===== config.mk =====
export PLATFORM = asap7
export DESIGN_NAME = btn_cmd_queue_flat
export DESIGN_NICKNAME = d
export VERILOG_FILES = /design/src/rtl/btn_cmd_pkg.sv /design/src/rtl/btn_cmd_queue_if.sv /design/src/rtl/cmd_fifo.sv /design/src/rtl/btn_cmd_queue.sv /design/src/flat_wrapper.sv
export SDC_FILE = /design/constraint.sdc
export NUM_CORES = 1
export LEC_CHECK = 0
export BUFFER_PORTS_ARGS = -buffer_cell BUFx2_ASAP7_75t_R
export CORE_MARGIN = 2
export CORE_UTILIZATION = 40
export CORNER = BC
export CTS_BUF_LIST = BUFx8_ASAP7_75t_R BUFx16f_ASAP7_75t_R
export CTS_CLUSTER_DIAMETER = 20
export DETAILED_ROUTE_END_ITERATION = 12
export SYNTH_ARGS = -nofsm -noshare
export SYNTH_HDL_FRONTEND = slang
export SYNTH_SLANG_ARGS = --single-unit

===== constraint.sdc =====
# times in ps, capacitances in fF
create_clock -name clk -period 290 [get_ports clk]
set_input_delay 43.5 -clock clk [delete_from_list [all_inputs] [get_ports clk]]
set_output_delay 43.5 -clock clk [all_outputs]
set_load 0.5 [all_outputs]

===== src/rtl/btn_cmd_pkg.sv =====
// Shared encodings for the button command queue: op codes, FSM states, entry width.
// Pure declarations; no timing or flow control of its own.
package btn_cmd_pkg;

    typedef enum logic {
        OP_RD = 1'b0,
        OP_WR = 1'b1
    } op_e;

    typedef enum logic [1:0] {
        ST_IDLE        = 2'd0,
        ST_ISSUE       = 2'd1,
        ST_WAIT_ACCEPT = 2'd2,
        ST_WAIT_DONE   = 2'd3
    } state_e;

    localparam int DEF_ADDR_W = 32;

    // Queue entry is {op, addr}
    function automatic int entry_w(input int addr_w);
        return addr_w + 1;
    endfunction

endpackage


===== src/rtl/btn_cmd_queue_if.sv =====
// Button-pulse inputs, SD controller handshake and status outputs of the command queue.
// Slave side is the queue; master side drives pulses and sd_ready.
interface btn_cmd_queue_if
    import btn_cmd_pkg::*;
#(
    parameter int ADDR_W = DEF_ADDR_W,
    parameter int DEPTH  = 4
);
    localparam int LVL_W = $clog2(DEPTH) + 1;

    logic              pulse_rd;
    logic              pulse_wr;
    logic              pulse_up;
    logic              pulse_dn;
    logic              sd_ready;
    logic              sd_rd;
    logic              sd_wr;
    logic [ADDR_W-1:0] sd_addr;
    logic [ADDR_W-1:0] cur_addr;
    logic [LVL_W-1:0]  q_level;
    logic              busy;
    logic [7:0]        drop_cnt;
    logic              timeout_err;

    modport master (
        output pulse_rd, pulse_wr, pulse_up, pulse_dn, sd_ready,
        input  sd_rd, sd_wr, sd_addr, cur_addr, q_level, busy, drop_cnt, timeout_err
    );

    modport slave (
        input  pulse_rd, pulse_wr, pulse_up, pulse_dn, sd_ready,
        output sd_rd, sd_wr, sd_addr, cur_addr, q_level, busy, drop_cnt, timeout_err
    );

endinterface


===== src/rtl/cmd_fifo.sv =====
// Synchronous DEPTH x WIDTH FIFO with registered count; push visible one cycle later, head read is combinational.
// No backpressure policy: push on full and pop on empty are ignored, the parent decides what to drop.
module cmd_fifo #(
    parameter int DEPTH = 4,
    parameter int WIDTH = 33
) (
    input  logic                     clk,
    input  logic                     rst,
    input  logic                     push,
    input  logic [WIDTH-1:0]         push_dat,
    input  logic                     pop,
    output logic [WIDTH-1:0]         head_dat,
    output logic                     full,
    output logic                     empty,
    output logic [$clog2(DEPTH):0]   level
);
    localparam int PTR_W = $clog2(DEPTH);

    logic [WIDTH-1:0] mem [DEPTH];
    logic [PTR_W-1:0] wr_ptr;
    logic [PTR_W-1:0] rd_ptr;
    logic [PTR_W:0]   count_q;
    logic             do_push;
    logic             do_pop;

    assign full     = (count_q == (PTR_W+1)'(DEPTH));
    assign empty    = (count_q == '0);
    assign level    = count_q;
    assign head_dat = mem[rd_ptr];
    assign do_push  = push & ~full;
    assign do_pop   = pop & ~empty;

    always_ff @(posedge clk) begin
        if (do_push) begin
            mem[wr_ptr] <= push_dat;
        end
    end

    always_ff @(posedge clk) begin
        if (rst) begin
            wr_ptr  <= '0;
            rd_ptr  <= '0;
            count_q <= '0;
        end else begin
            if (do_push) begin
                wr_ptr <= wr_ptr + 1'b1;
            end
            if (do_pop) begin
                rd_ptr <= rd_ptr + 1'b1;
            end
            count_q <= count_q + {{PTR_W{1'b0}}, do_push} - {{PTR_W{1'b0}}, do_pop};
        end
    end

endmodule


===== src/rtl/btn_cmd_queue.sv =====
// Turns debounced button pulses into queued SD read/write commands; strobe 2 cycles after a press into an idle queue.
// Presses are dropped (and counted) when the queue is full; issue waits on sd_ready with a bounded accept timeout.
module btn_cmd_queue
    import btn_cmd_pkg::*;
#(
    parameter int DEPTH    = 4,
    parameter int ADDR_W   = DEF_ADDR_W,
    parameter int ADDR_MAX = 1023,
    parameter int TIMEOUT  = 1_000_000
) (
    input  logic           clk,
    input  logic           rst,
    btn_cmd_queue_if.slave bus
);
    localparam int ENTRY_W = entry_w(ADDR_W);
    localparam int LVL_W   = $clog2(DEPTH) + 1;
    localparam int TO_W    = $clog2(TIMEOUT + 1);
    localparam logic [ADDR_W-1:0] MAX_A   = ADDR_W'(ADDR_MAX);
    localparam logic [TO_W-1:0]   TO_LAST = TO_W'(TIMEOUT - 1);

    logic [ADDR_W-1:0]  cur_addr_q;
    logic [ADDR_W-1:0]  sd_addr_q;
    op_e                op_q;
    op_e                push_op;
    state_e             state_q;
    state_e             state_d;
    logic [TO_W-1:0]    to_cnt_q;
    logic               to_fire;
    logic               timeout_err_q;
    logic [7:0]         drop_cnt_q;
    logic [1:0]         drop_inc;
    logic [8:0]         drop_sum;
    logic               any_press;
    logic               push;
    logic               pop;
    logic               full;
    logic               empty;
    logic [ENTRY_W-1:0] push_dat;
    logic [ENTRY_W-1:0] head_dat;
    logic [LVL_W-1:0]   level;

    // Sector address; simultaneous up and down cancel out
    always_ff @(posedge clk) begin
        if (rst) begin
            cur_addr_q <= '0;
        end else if (bus.pulse_up && !bus.pulse_dn) begin
            cur_addr_q <= (cur_addr_q == MAX_A) ? '0 : cur_addr_q + 1'b1;
        end else if (bus.pulse_dn && !bus.pulse_up) begin
            cur_addr_q <= (cur_addr_q == '0) ? MAX_A : cur_addr_q - 1'b1;
        end
    end

    // Read wins a rd/wr collision; fullness uses the pre-pop count so a same-cycle pop never rescues a push
    assign any_press = bus.pulse_rd | bus.pulse_wr;
    assign push      = any_press & ~full;
    assign push_op   = bus.pulse_rd ? OP_RD : OP_WR;
    assign push_dat  = {push_op, cur_addr_q};
    assign drop_inc  = {1'b0, bus.pulse_rd & bus.pulse_wr} + {1'b0, any_press & full};
    assign drop_sum  = {1'b0, drop_cnt_q} + {7'd0, drop_inc};

    always_ff @(posedge clk) begin
        if (rst) begin
            drop_cnt_q <= '0;
        end else begin
            drop_cnt_q <= (drop_sum > 9'd255) ? 8'hFF : drop_sum[7:0];
        end
    end

    cmd_fifo #(
        .DEPTH (DEPTH),
        .WIDTH (ENTRY_W)
    ) u_fifo (
        .clk      (clk),
        .rst      (rst),
        .push     (push),
        .push_dat (push_dat),
        .pop      (pop),
        .head_dat (head_dat),
        .full     (full),
        .empty    (empty),
        .level    (level)
    );

    always_comb begin
        state_d = state_q;
        pop     = 1'b0;
        to_fire = 1'b0;
        case (state_q)
            ST_IDLE: begin
                if (!empty && bus.sd_ready) begin
                    state_d = ST_ISSUE;
                    pop     = 1'b1;
                end
            end
            ST_ISSUE: begin
                state_d = ST_WAIT_ACCEPT;
            end
            ST_WAIT_ACCEPT: begin
                if (!bus.sd_ready) begin
                    state_d = ST_WAIT_DONE;
                end else if (to_cnt_q == TO_LAST) begin
                    state_d = ST_IDLE;
                    to_fire = 1'b1;
                end
            end
            ST_WAIT_DONE: begin
                if (bus.sd_ready) begin
                    state_d = ST_IDLE;
                end
            end
            default: begin
                state_d = ST_IDLE;
            end
        endcase
    end

    always_ff @(posedge clk) begin
        if (rst) begin
            state_q       <= ST_IDLE;
            sd_addr_q     <= '0;
            op_q          <= OP_RD;
            to_cnt_q      <= '0;
            timeout_err_q <= 1'b0;
        end else begin
            state_q <= state_d;
            if (pop) begin
                sd_addr_q <= head_dat[ADDR_W-1:0];
                op_q      <= op_e'(head_dat[ADDR_W]);
            end
            to_cnt_q      <= (state_q == ST_WAIT_ACCEPT) ? to_cnt_q + 1'b1 : '0;
            timeout_err_q <= timeout_err_q | to_fire;
        end
    end

    assign bus.sd_rd       = (state_q == ST_ISSUE) && (op_q == OP_RD);
    assign bus.sd_wr       = (state_q == ST_ISSUE) && (op_q == OP_WR);
    assign bus.sd_addr     = sd_addr_q;
    assign bus.cur_addr    = cur_addr_q;
    assign bus.q_level     = level;
    assign bus.busy        = (state_q != ST_IDLE);
    assign bus.drop_cnt    = drop_cnt_q;
    assign bus.timeout_err = timeout_err_q;

endmodule


===== src/flat_wrapper.sv =====
// flat-port wrapper written by rule: the top's interface ports become plain ports
module btn_cmd_queue_flat import btn_cmd_pkg::*;
#(
    parameter int DEPTH    = 4,
    parameter int ADDR_W   = DEF_ADDR_W,
    parameter int ADDR_MAX = 1023,
    parameter int TIMEOUT  = 1_000_000
)
  (clk, rst, bus_pulse_rd, bus_pulse_wr, bus_pulse_up, bus_pulse_dn, bus_sd_ready, bus_sd_rd, bus_sd_wr, bus_sd_addr, bus_cur_addr, bus_q_level, bus_busy, bus_drop_cnt, bus_timeout_err);
  btn_cmd_queue_if #(.ADDR_W(ADDR_W), .DEPTH(DEPTH)) bus_i ();
  input  logic clk;
  input  logic rst;
  input wire logic [$bits(bus_i.pulse_rd)-1:0] bus_pulse_rd;
  input wire logic [$bits(bus_i.pulse_wr)-1:0] bus_pulse_wr;
  input wire logic [$bits(bus_i.pulse_up)-1:0] bus_pulse_up;
  input wire logic [$bits(bus_i.pulse_dn)-1:0] bus_pulse_dn;
  input wire logic [$bits(bus_i.sd_ready)-1:0] bus_sd_ready;
  output wire logic [$bits(bus_i.sd_rd)-1:0] bus_sd_rd;
  output wire logic [$bits(bus_i.sd_wr)-1:0] bus_sd_wr;
  output wire logic [$bits(bus_i.sd_addr)-1:0] bus_sd_addr;
  output wire logic [$bits(bus_i.cur_addr)-1:0] bus_cur_addr;
  output wire logic [$bits(bus_i.q_level)-1:0] bus_q_level;
  output wire logic [$bits(bus_i.busy)-1:0] bus_busy;
  output wire logic [$bits(bus_i.drop_cnt)-1:0] bus_drop_cnt;
  output wire logic [$bits(bus_i.timeout_err)-1:0] bus_timeout_err;
  assign bus_i.pulse_rd = bus_pulse_rd;
  assign bus_i.pulse_wr = bus_pulse_wr;
  assign bus_i.pulse_up = bus_pulse_up;
  assign bus_i.pulse_dn = bus_pulse_dn;
  assign bus_i.sd_ready = bus_sd_ready;
  assign bus_sd_rd = bus_i.sd_rd;
  assign bus_sd_wr = bus_i.sd_wr;
  assign bus_sd_addr = bus_i.sd_addr;
  assign bus_cur_addr = bus_i.cur_addr;
  assign bus_q_level = bus_i.q_level;
  assign bus_busy = bus_i.busy;
  assign bus_drop_cnt = bus_i.drop_cnt;
  assign bus_timeout_err = bus_i.timeout_err;
  btn_cmd_queue #(.DEPTH(DEPTH), .ADDR_W(ADDR_W), .ADDR_MAX(ADDR_MAX), .TIMEOUT(TIMEOUT)) u_core (.clk(clk), .rst(rst), .bus(bus_i));
endmodule

===== asap7_excerpts/config.mk =====
# From asap7/config.mk (excerpt)
# The design's config.mk overrides what is set with ?=.
export DONT_USE_CELLS          = *x1p*_ASAP7* *xp*_ASAP7*
export DONT_USE_CELLS          += SDF* ICG*
export IO_PLACER_H             ?= M4
export IO_PLACER_V             ?= M5
export PLACE_DENSITY ?= 0.60
export MIN_ROUTING_LAYER       ?= M2
export MIN_CLK_ROUTING_LAYER   ?= M4
export MAX_ROUTING_LAYER       ?= M7

===== asap7_excerpts/tech.lef =====
# From asap7/lef/asap7_tech_1x_201209.lef (excerpt)
LAYER M2
  TYPE ROUTING ;
  DIRECTION HORIZONTAL ;
  WIDTH 0.018 ;
  PITCH 0.045 0.036 ;
END M2
LAYER M3
  TYPE ROUTING ;
  DIRECTION VERTICAL ;
  PITCH 0.036 ;
  WIDTH 0.018 ;
END M3
LAYER M4
  TYPE ROUTING ;
  DIRECTION HORIZONTAL ;
  PITCH 0.048 ;
  WIDTH 0.024 ;
END M4
LAYER M5
  TYPE ROUTING ;
  DIRECTION VERTICAL ;
  PITCH 0.048 ;
  WIDTH 0.024 ;
END M5
LAYER M6
  TYPE ROUTING ;
  DIRECTION HORIZONTAL ;
  PITCH 0.064 ;
  WIDTH 0.032 ;
END M6
LAYER M7
  TYPE ROUTING ;
  DIRECTION VERTICAL ;
  PITCH 0.064 ;
  WIDTH 0.032 ;
  TYPE ROUTING ;
  DIRECTION VERTICAL ;
END M7
# From asap7/lef/asap7sc7p5t_28_R_1x_220121a.lef (excerpt)
SITE asap7sc7p5t
  CLASS CORE ;
  SIZE 0.054 BY 0.270 ;
END asap7sc7p5t

===== asap7_excerpts/setRC.tcl =====
# From asap7/setRC.tcl (excerpt)
# kohm/um and fF/um, for estimates until the routed wires are extracted.
set_layer_rc -layer M2 -resistance 4.62311E-02 -capacitance 1.84542E-01
set_layer_rc -layer M3 -resistance 3.63251E-02 -capacitance 1.53955E-01
set_layer_rc -layer M4 -resistance 2.03083E-02 -capacitance 1.89434E-01
set_layer_rc -layer M5 -resistance 1.93005E-02 -capacitance 1.71593E-01
set_layer_rc -layer M6 -resistance 1.18619E-02 -capacitance 1.76146E-01
set_layer_rc -layer M7 -resistance 1.25311E-02 -capacitance 1.47030E-01
set_wire_rc -signal -resistance 3.23151E-02 -capacitance 1.73323E-01
set_wire_rc -clock -resistance 5.13971E-02 -capacitance 1.44549E-01

===== asap7_excerpts/cells.lib =====
/* An excerpt, not the whole library; the values are those that the flow read. Cells: for some kinds
   of gate, the type with the most total area after synthesis. It also covers part of the worst
   setup path after layout. Delay tables are given for some arcs of that path, cut to the rows and
   columns near its slews and loads. Of an arc's conditions, only those that set its delay on the
   path are kept. Units and nominal conditions, the same in each file, are given once. Other cells,
   attributes and tables are omitted. */
/* asap7/lib/NLDM/asap7sc7p5t_AO_RVT_FF_nldm_211120.lib.gz */
library (asap7sc7p5t_AO_RVT_FF_nldm_211120) {
  delay_model : table_lookup;
  capacitive_load_unit (1,ff);
  leakage_power_unit : "1pW";
  time_unit : "1ps";
  voltage_unit : "1V";
  nom_temperature : 0;
  nom_voltage : 0.77;
  operating_conditions (PVT_0P77V_0C) {
    process : 1;
    temperature : 0;
    voltage : 0.77;
  }
  lu_table_template (delay_template_7x7_x1) {
    variable_1 : input_net_transition;
    variable_2 : total_output_net_capacitance;
  }
  cell (AOI21x1_ASAP7_75t_R) {
    area : 0.11664;
    pin (Y) {
      direction : output;
      function : "(!A1 * !B) + (!A2 * !B)";
      max_capacitance : 23.04;
      timing () {
        related_pin : "A2";
        timing_sense : negative_unate;
        timing_type : combinational;
        cell_rise (delay_template_7x7_x1) {
          index_1 ("40, 80");
          index_2 ("0.72, 1.44");
          values ( \
            "13.1869, 15.8286", \
            "17.0023, 20.3459" \
          );
        }
      }
    }
    pin (A1) {
      direction : input;
      capacitance : 1.23979;
    }
    pin (A2) {
      direction : input;
      capacitance : 1.08977;
    }
    pin (B) {
      direction : input;
      capacitance : 1.24162;
    }
  }
}
/* asap7/lib/NLDM/asap7sc7p5t_OA_RVT_FF_nldm_211120.lib.gz */
library (asap7sc7p5t_OA_RVT_FF_nldm_211120) {
  cell (OA21x2_ASAP7_75t_R) {
    area : 0.10206;
    leakage_power () {
      value : 118.393;
    }
    pin (Y) {
      direction : output;
      function : "(A1 * B) + (A2 * B)";
      max_capacitance : 92.16;
    }
    pin (A1) {
      direction : input;
      capacitance : 0.618357;
    }
    pin (A2) {
      direction : input;
      capacitance : 0.64849;
    }
    pin (B) {
      direction : input;
      capacitance : 0.636321;
    }
  }
}
/* asap7/lib/NLDM/asap7sc7p5t_SIMPLE_RVT_FF_nldm_211120.lib.gz */
library (asap7sc7p5t_SIMPLE_RVT_FF_nldm_250407) {
  lu_table_template (delay_template_7x7) {
    variable_1 : input_net_transition;
    variable_2 : total_output_net_capacitance;
  }
  cell (AND4x1_ASAP7_75t_R) {
    area : 0.10206;
    pin (Y) {
      direction : output;
      function : "(A * B * C * D)";
      max_capacitance : 46.08;
      timing () {
        related_pin : "A";
        timing_sense : positive_unate;
        timing_type : combinational;
        cell_rise (delay_template_7x7) {
          index_1 ("20, 40, 80");
          index_2 ("1.44, 2.88");
          values ( \
            "25.654, 30.4707", \
            "29.4923, 34.4487", \
            "34.9977, 39.8546" \
          );
        }
      }
    }
    pin (A) {
      direction : input;
      capacitance : 0.65759;
    }
    pin (B) {
      direction : input;
      capacitance : 0.613859;
    }
    pin (C) {
      direction : input;
      capacitance : 0.612111;
    }
    pin (D) {
      direction : input;
      capacitance : 0.630056;
    }
  }
  cell (FAx1_ASAP7_75t_R) {
    area : 0.20412;
    pin (CON) {
      direction : output;
      function : "(!A * !B) + (!A * !CI) + (!B * !CI)";
      max_capacitance : 46.08;
      timing () {
        related_pin : "CI";
        timing_sense : negative_unate;
        timing_type : combinational;
        when : "(A * !B)";
        cell_fall (delay_template_7x7) {
          index_1 ("5, 10, 20, 40");
          index_2 ("2.88, 5.76");
          values ( \
            "19.9788, 31.7355", \
            "21.48, 33.2613", \
            "24.4997, 36.3204", \
            "30.4684, 42.4802" \
          );
        }
      }
    }
    pin (SN) {
      direction : output;
      function : "(A * B * !CI) + (A * !B * CI) + (!A * B * CI) + (!A * !B * !CI)";
      max_capacitance : 46.08;
    }
    pin (A) {
      direction : input;
      capacitance : 2.04328;
    }
    pin (B) {
      direction : input;
      capacitance : 2.24198;
    }
    pin (CI) {
      direction : input;
      capacitance : 1.65129;
    }
  }
  cell (NAND2x1_ASAP7_75t_R) {
    area : 0.08748;
    cell_leakage_power : 73.0228;
    leakage_power () {
      value : 73.0228;
    }
    pin (Y) {
      direction : output;
      function : "(!A) + (!B)";
      max_capacitance : 46.08;
    }
    pin (A) {
      direction : input;
      capacitance : 1.07898;
    }
    pin (B) {
      direction : input;
      capacitance : 1.08055;
    }
  }
  cell (OR2x2_ASAP7_75t_R) {
    area : 0.08748;
    pin (Y) {
      direction : output;
      function : "(A) + (B)";
      max_capacitance : 92.16;
      timing () {
        related_pin : "B";
        timing_sense : positive_unate;
        timing_type : combinational;
        cell_fall (delay_template_7x7) {
          index_1 ("20, 40, 80");
          index_2 ("1.44, 2.88, 5.76");
          values ( \
            "20.7449, 23.1828, 27.2918", \
            "25.3558, 27.8826, 32.067", \
            "31.7211, 34.3749, 38.662" \
          );
        }
      }
    }
    pin (A) {
      direction : input;
      capacitance : 0.574119;
    }
    pin (B) {
      direction : input;
      capacitance : 0.572042;
    }
  }
}
/* asap7/lib/NLDM/asap7sc7p5t_SEQ_RVT_FF_nldm_220123.lib */
library (asap7sc7p5t_SEQ_RVT_FF_nldm_220123) {
  lu_table_template (delay_template_7x7) {
    variable_1 : input_net_transition;
    variable_2 : total_output_net_capacitance;
  }
  cell (DFFHQNx1_ASAP7_75t_R) {
    area : 0.2916;
    leakage_power () {
      value : 150.698;
    }
    pin (QN) {
      direction : output;
      function : "IQN";
      max_capacitance : 46.08;
      timing () {
        related_pin : "CLK";
        timing_sense : non_unate;
        timing_type : rising_edge;
        cell_rise (delay_template_7x7) {
          index_1 ("10, 20");
          index_2 ("5.76, 11.52");
          values ( \
            "53.2093, 69.1807", \
            "55.7888, 71.7458" \
          );
        }
      }
    }
    pin (CLK) {
      direction : input;
      capacitance : 0.52201;
    }
    pin (D) {
      direction : input;
      capacitance : 0.62135;
    }
    ff (IQN,IQNN) {
      clocked_on : "CLK";
      next_state : "!D";
    }
  }
}

# Yosys cells after proc, flatten, opt, wreduce, memory -nomap -nowiden
# Memory sizes are Yosys's and may differ from the RTL's. A register that Yosys moved wholly into a read port is not among the register bits.
# Cells that the tools add are included.
# classes
add_sub_neg	9
magnitude_cmp	1
n_eq_ne	9
muxes	18
bitwise	11
reduce_logical	15
# ops
cell	count
32-bit two-way mux	4
32-bit by 1-bit adder with 32-bit output (second input constant)	1
32-bit by 10-bit equality test with 1-bit output (second input constant)	1
32-bit logical NOT	1
32-bit by 1-bit subtractor with 32-bit output (second input constant)	1
20-bit by 1-bit adder with 20-bit output (second input constant)	1
20-bit equality test (second input constant)	1
8-bit by 2-bit adder with 9-bit output	1
9-bit by 8-bit greater-than comparator with 1-bit output (second input constant)	1
1-bit two-way mux	8
2-bit two-way mux	4
8-bit two-way mux	1
2-bit one-hot mux with 4 select lines	1
1-bit AND	5
1-bit logical AND	5
2-bit by 1-bit adder with 2-bit output (second input constant)	2
2-bit equality test (second input constant)	2
1-bit inverter	4
2-bit nonzero test	2
3-bit by 1-bit adder with 3-bit output	1
3-bit equality test (second input constant)	1
1-bit logical NOT	3
3-bit logical NOT	1
3-bit by 2-bit inequality test with 1-bit output (second input constant)	1
9 further kinds	10
# word_totals
register_bits	70
ram_bits	132
inputBits	7
elab_cells	72
mem_count	1
# memory_table
memory	depth	word_bits	rd	rd_ports_with_merged_regs	write_ports	line_no	rtl
u_core.u_fifo.mem	4	33	1	1	1	cmd_fifo.sv:19	logic [WIDTH-1:0] mem [DEPTH];

# Longest topological paths before layout
# logic_depth
depth_word	7
depth_mapped	10
mapped_depth_nobuf	9

# Hierarchy
# From an unflattened synthesis, not the netlist that was laid out.
# hier_totals
cells_unflattened	1478
hier_area_um2	180.879
# modules_own_cells
module	instances	cells_per_inst	area_per_inst_um2
cmd_fifo	1	774	94.639
btn_cmd_queue	1	704	86.241

# Worst setup path after synthesis
# Ideal clock, no wire load.
# synth_path
path_type	flip-flop to flip-flop
from	register u_core.u_fifo.count_q[1], in the netlist u_core.u_fifo.level[1]
to	register u_core.u_fifo.count_q[2], in the netlist u_core.u_fifo.level[2]
setup_time_ps	15.0
t_arrival_ps	241.3
required_ps	275.0
path_slack_ps	33.7
stages_incl_launch_ff	11
cell_sequence	DFFHQNx1 > NAND2x1 > OA21x2 > AND3x1 > BUFx2 > XNOR2x2 > NOR2x1 > FAx1 > XNOR2x2 > XNOR2x2 > AND2x2
# synth_via
elab_chain_len	7
# synth_rtl
item	line_no	rtl
from (decl)	cmd_fifo.sv:22	logic [PTR_W:0] count_q;
from (signal assigned)	cmd_fifo.sv:51	count_q <= count_q + {{PTR_W{1'b0}}, do_push} - {{PTR_W{1'b0}}, do_pop};
branches (longest 6 deep; another with 3-bit by 1-bit adder with 3-bit output)	--	
3-bit by 1-bit subtractor with 3-bit output *	cmd_fifo.sv:51	
# Mark *: on every way between the ends.
# A chain may end at the register's enable or synchronous reset.

# Worst setup path after layout
# layout_path
from	register u_core.u_fifo.count_q[1], in the netlist u_core.u_fifo.level[1]
to	register u_core.drop_cnt_q[0], in the netlist u_core.bus.drop_cnt[0]
# layout_via
elab_chain_len	6
# layout_rtl
item	line_no	rtl
3-bit equality test *	cmd_fifo.sv:26	assign full = (count_q == (PTR_W+1)'(DEPTH));
1-bit AND *	btn_cmd_queue.sv:58	assign drop_inc = {1'b0, bus.pulse_rd & bus.pulse_wr} + {1'b0, any_press & full};
1-bit by 1-bit adder with 2-bit output *	btn_cmd_queue.sv:58	
8-bit by 2-bit adder with 9-bit output *	btn_cmd_queue.sv:59	assign drop_sum = {1'b0, drop_cnt_q} + {7'd0, drop_inc};
9-bit by 8-bit greater-than comparator with 1-bit output	btn_cmd_queue.sv:65	drop_cnt_q <= (drop_sum > 9'd255) ? 8'hFF : drop_sum[7:0];
8-bit two-way mux *	btn_cmd_queue.sv:65	
to (signal assigned)	btn_cmd_queue.sv:65	
to (decl)	btn_cmd_queue.sv:30	logic [7:0] drop_cnt_q;
# Every way passes the cells marked *; elsewhere a longest branch is shown, timed or not.

# The excerpt's cells in the synthesized netlist
# synth_cell_usage
cell_type	count	area_um2
DFFHQNx1	235	68.526
OA21x2	186	18.983
NAND2x1	211	18.458
AND4x1	39	3.980
OR2x2	17	1.487
AOI21x1	12	1.400
FAx1	2	0.408
types not in the excerpt (26)	633	55.929
total	1335	169.172

# Worst setup path after layout, arc by arc
# With extracted wires. A load is pins plus wire; the timer also models wire resistance, so a delay can differ from the table's value at that load.
# layout_path_start
path_type	flip-flop to flip-flop
launch_clk_at_ps	63.1
# layout_arcs
cell_type	pins	edges	input_wire_delay_ps	input_transition_ps	load_cap_fF	cell_delay_ps
DFFHQNx1	CLK to QN	rise to rise	0.0	11.6	6.19	54.4
AND4x1	A to Y	rise to rise	0.5	45.7	1.81	31.5
FAx1	CI to CON	rise to fall	0.1	17.7	2.99	24.2
OR3x1	C to Y	fall to fall	0.1	37.5	3.11	31.9
OR2x2	B to Y	fall to fall	0.5	21.4	2.82	23.3
OR3x1	C to Y	fall to fall	0.2	11.8	3.81	30.0
OR3x1	C to Y	fall to fall	0.4	24.9	8.06	42.2
AOI21x1	A2 to Y	fall to rise	1.1	46.4	0.78	14.0
# layout_path_end
t_arrival_ps	317.7
required_ps	343.5
path_slack_ps	25.8

==> impl_metrics.toml <==
[detailed_routing]
drt_wl_total_mm = 3.71
dr.pass1.iters = 4
ant_nets = 0
post_drt_wl_per_cell_um = 2.39
post-route-drc-count = 0
drt_iter0_drc = 218
vias = 11600
vias_per_cell = 7.48

[timing]
worstMarginPinSlew_ps = 151
finalMaxSlewViolations = 0
period_minus_slack_ps = 264
fin_tns_setup_ps = 0
skew_ps = 3.82
maxSlewHeadroom_pct = 52.8
post-route-period-util_pct = 91.1
grt_setup_unrepaired = "no"
fin_ws_ps = 25.8
fmax_mhz = 3790
finalHoldViolCount = 0
finalSetupViolCount = 0

[placed_design]
place_area_um2 = 177
dp_slack_ps = 13.1
port_buffers = 85
gp_congestion = 0.568
dp.cells = 1510
dpl.hpwl_mm = 2.52

[final_layout]
syn_to_final_growth_pct = 8.38
finalInstanceArea_um2 = 183
drive_above_1_share_pct = 37.8
diodes = 0
nets = 1399
stdcell_count = 1554

[floorplanning]
core-area_um2 = 414
rows = 75
io-pin-count = 86
dieArea_um2 = 603
die_y_um = 24.6
initial_core_util_pct = 40.8
fp.dieW_um = 24.6

[yosys]
ys_warn_count = 1
ys_seq_area_share_pct = 40.5
synth_cell_type_count = 33
ys.flop_type = "DFFHQNx1"
synth_top_area_share_pct = 40.5
ys_top_cells_by_count = "235 x DFFHQNx1, 211 x NAND2x1, 186 x OA21x2, 137 x INVx1, 97 x BUFx2"
synthesis.instances = 1335
ys_async_sr_fraction_pct = 0
avgSynthCellArea_um2 = 0.127
synth_top_cell_by_area = "DFFHQNx1"
synth-seq-cells = 235
yosys-top-cells-area = "DFFHQNx1 41%, OA21x2 11%, NAND2x1 11%"
synth_area_um2 = 169
syn-num-nets = 1344
yosysMostFrequentCell = "DFFHQNx1"

[cts]
postCtsSetupBuffers = 0
cts_tree = "built"
cts.clk_slew.worst_paths_ps = 12
cts_resized = 0
cts_hold_buf = 0
cts_sinks = 235
insertion_delay_ps = 63
clockBufferDepth = 3
root_buffer = "BUFx8"
h-tree-depth = 1
numCtsBuffers = 28

[status]
status = "finished, final reports clean"

[worst_setup_path]
start_kind = "flop"
critPathArrivalTime_ps = 318
critical_path.endpoint_type = "flop"
crit_path_max_fanout = 6
crit_required_ps = 344
crit_type = "flop to flop"

[global_routing]
grt_pass1_vias = 10000
overflow = 0
grt.total_usage_pct = 7.08
grt_pass1_wl_mm = 5.65
grt_max_degree = 76

[pwr]
power_density_mw_per_mm2 = 31700
p_switching_uw = 1810
swShare_pct = 31.2
combPwrFrac_pct = 41.1
p_leak_uw = 0.120
power_uw = 5810
pwr-share-seq_pct = 41.4
irDropWorstVdd_mv = 7.81
p_int_uw = 4000
p_clk_share_pct = 17.5

[run]
drv_cap = 0

[min_path]
hold_class = "primary input to flop"
-- through the flow --
step,hold slack (ps),utilization [%]
after floorplan,34.0,-
after global routing,1.49,44.2
after global placement,35.4,42.6
final,5.14,44.2
after detailed placement,35.4,42.6
after CTS,2.16,44.2
-- routing by layer --
layer,global-route usage (%),wire (um)
M2,17.7,1630
M7,0,0
M6,0,0
M4,1.72,284
M3,13.6,1700
M5,1.42,96
-- cells by family (layout without fill, tap and decap cells) --
kind of cell / after synthesis / after routing / share of synthesized area (%)
simple gates: 451 / 451 / 24.4
compound gates: 361 / 361 / 22.5
buf+inv: 241 / 310 / 8.08
flops: 235 / 235 / 40.5
xor+xnor: 45 / 45 / 4.28
fa+ha+maj: 2 / 2 / 0.241
-- cells in the final DEF (no fill, tap or decap), types with 2 or more instances in the layout --
cell type  instances
BUFx8             37
AOI21x1           12
NAND3x1            3
AO21x1            66
XNOR2x2           40
OR4x1             16
XOR2x2             3
FAx1               2
AOI221x1           2
AND4x1            39
AND3x1            38
XNOR2x1            2
BUFx2             85
AO221x1            9
NOR2x1            25
AOI211x1           2
AO32x1            11
OR3x1             27
AND5x1            12
AND2x2            53
BUFx3             36
OAI21x1           10
NAND2x1          211
AO22x1             3
OA211x2           59
INVx1            141
OR2x2             17
OR5x1              6
DFFHQNx1         234
OA21x2           186
INVx2              3
BUFx6f             8
-- final cells by class --
class / instances / area (um^2)
clock inverter: 7 / 0.335
inverter: 137 / 6.01
timing repair buffer: 129 / 10.5
tap: 150 / 4.37
sequential: 235 / 68.5
fill: 2089 / 231
clock buffer: 37 / 6.47
multi-input combinational: 859 / 87.1
-- final timing paths --
check / startpoint / to / slack [ps] / depth (start not counted)
max: u_core.u_fifo.level[1]$_SDFF_PP0_ / u_core.bus.drop_cnt[0]$_SDFF_PP0_ / 26 / 7
max reg2reg: u_core.u_fifo.level[1]$_SDFF_PP0_ / u_core.bus.drop_cnt[0]$_SDFF_PP0_ / 26 / 7
min reg2reg: u_core.u_fifo.mem[1][32]$_DFFE_PP_ / u_core.u_fifo.mem[1][32]$_DFFE_PP_ / 36 / 1
min: bus_sd_ready / u_core.state_q[0]$_SDFFE_PP0P_ / 5 / 3
-- power by group through the flow --
stage / clock, uW / sequential (uW) / combinational (uW)
detailed placement: 0 / 2450 / 2390
CTS: 1030 / 2410 / 2400
global placement: 0 / 2440 / 2380
global route: 1070 / 2430 / 2510
finish: 1020 / 2410 / 2390
floorplan: 0 / 2410 / 2120
-- flip-flops by register name, summed over array words and instances (netlist names) --
register / cells
u_core.bus.cur_addr: 32
u_core.u_fifo.level: 3
u_core.to_cnt_q: 20
u_core.bus.drop_cnt: 8
u_core.state_q: 2
u_core.bus.sd_addr: 32
u_core.u_fifo.rd_ptr: 2
u_core.bus.timeout_err: 1
u_core.u_fifo.wr_ptr: 2
u_core.u_fifo.mem: 132
u_core.op_q: 1
-- critical path, cell delays in order, from the launching register on --
cell and delay [ps]:
DFFHQNx1 54, AND4x1 31, FAx1 24, OR3x1 32
OR2x2 23, OR3x1 30, OR3x1 42, AOI21x1 14
Note: power is estimated with default switching activity, not from simulation.
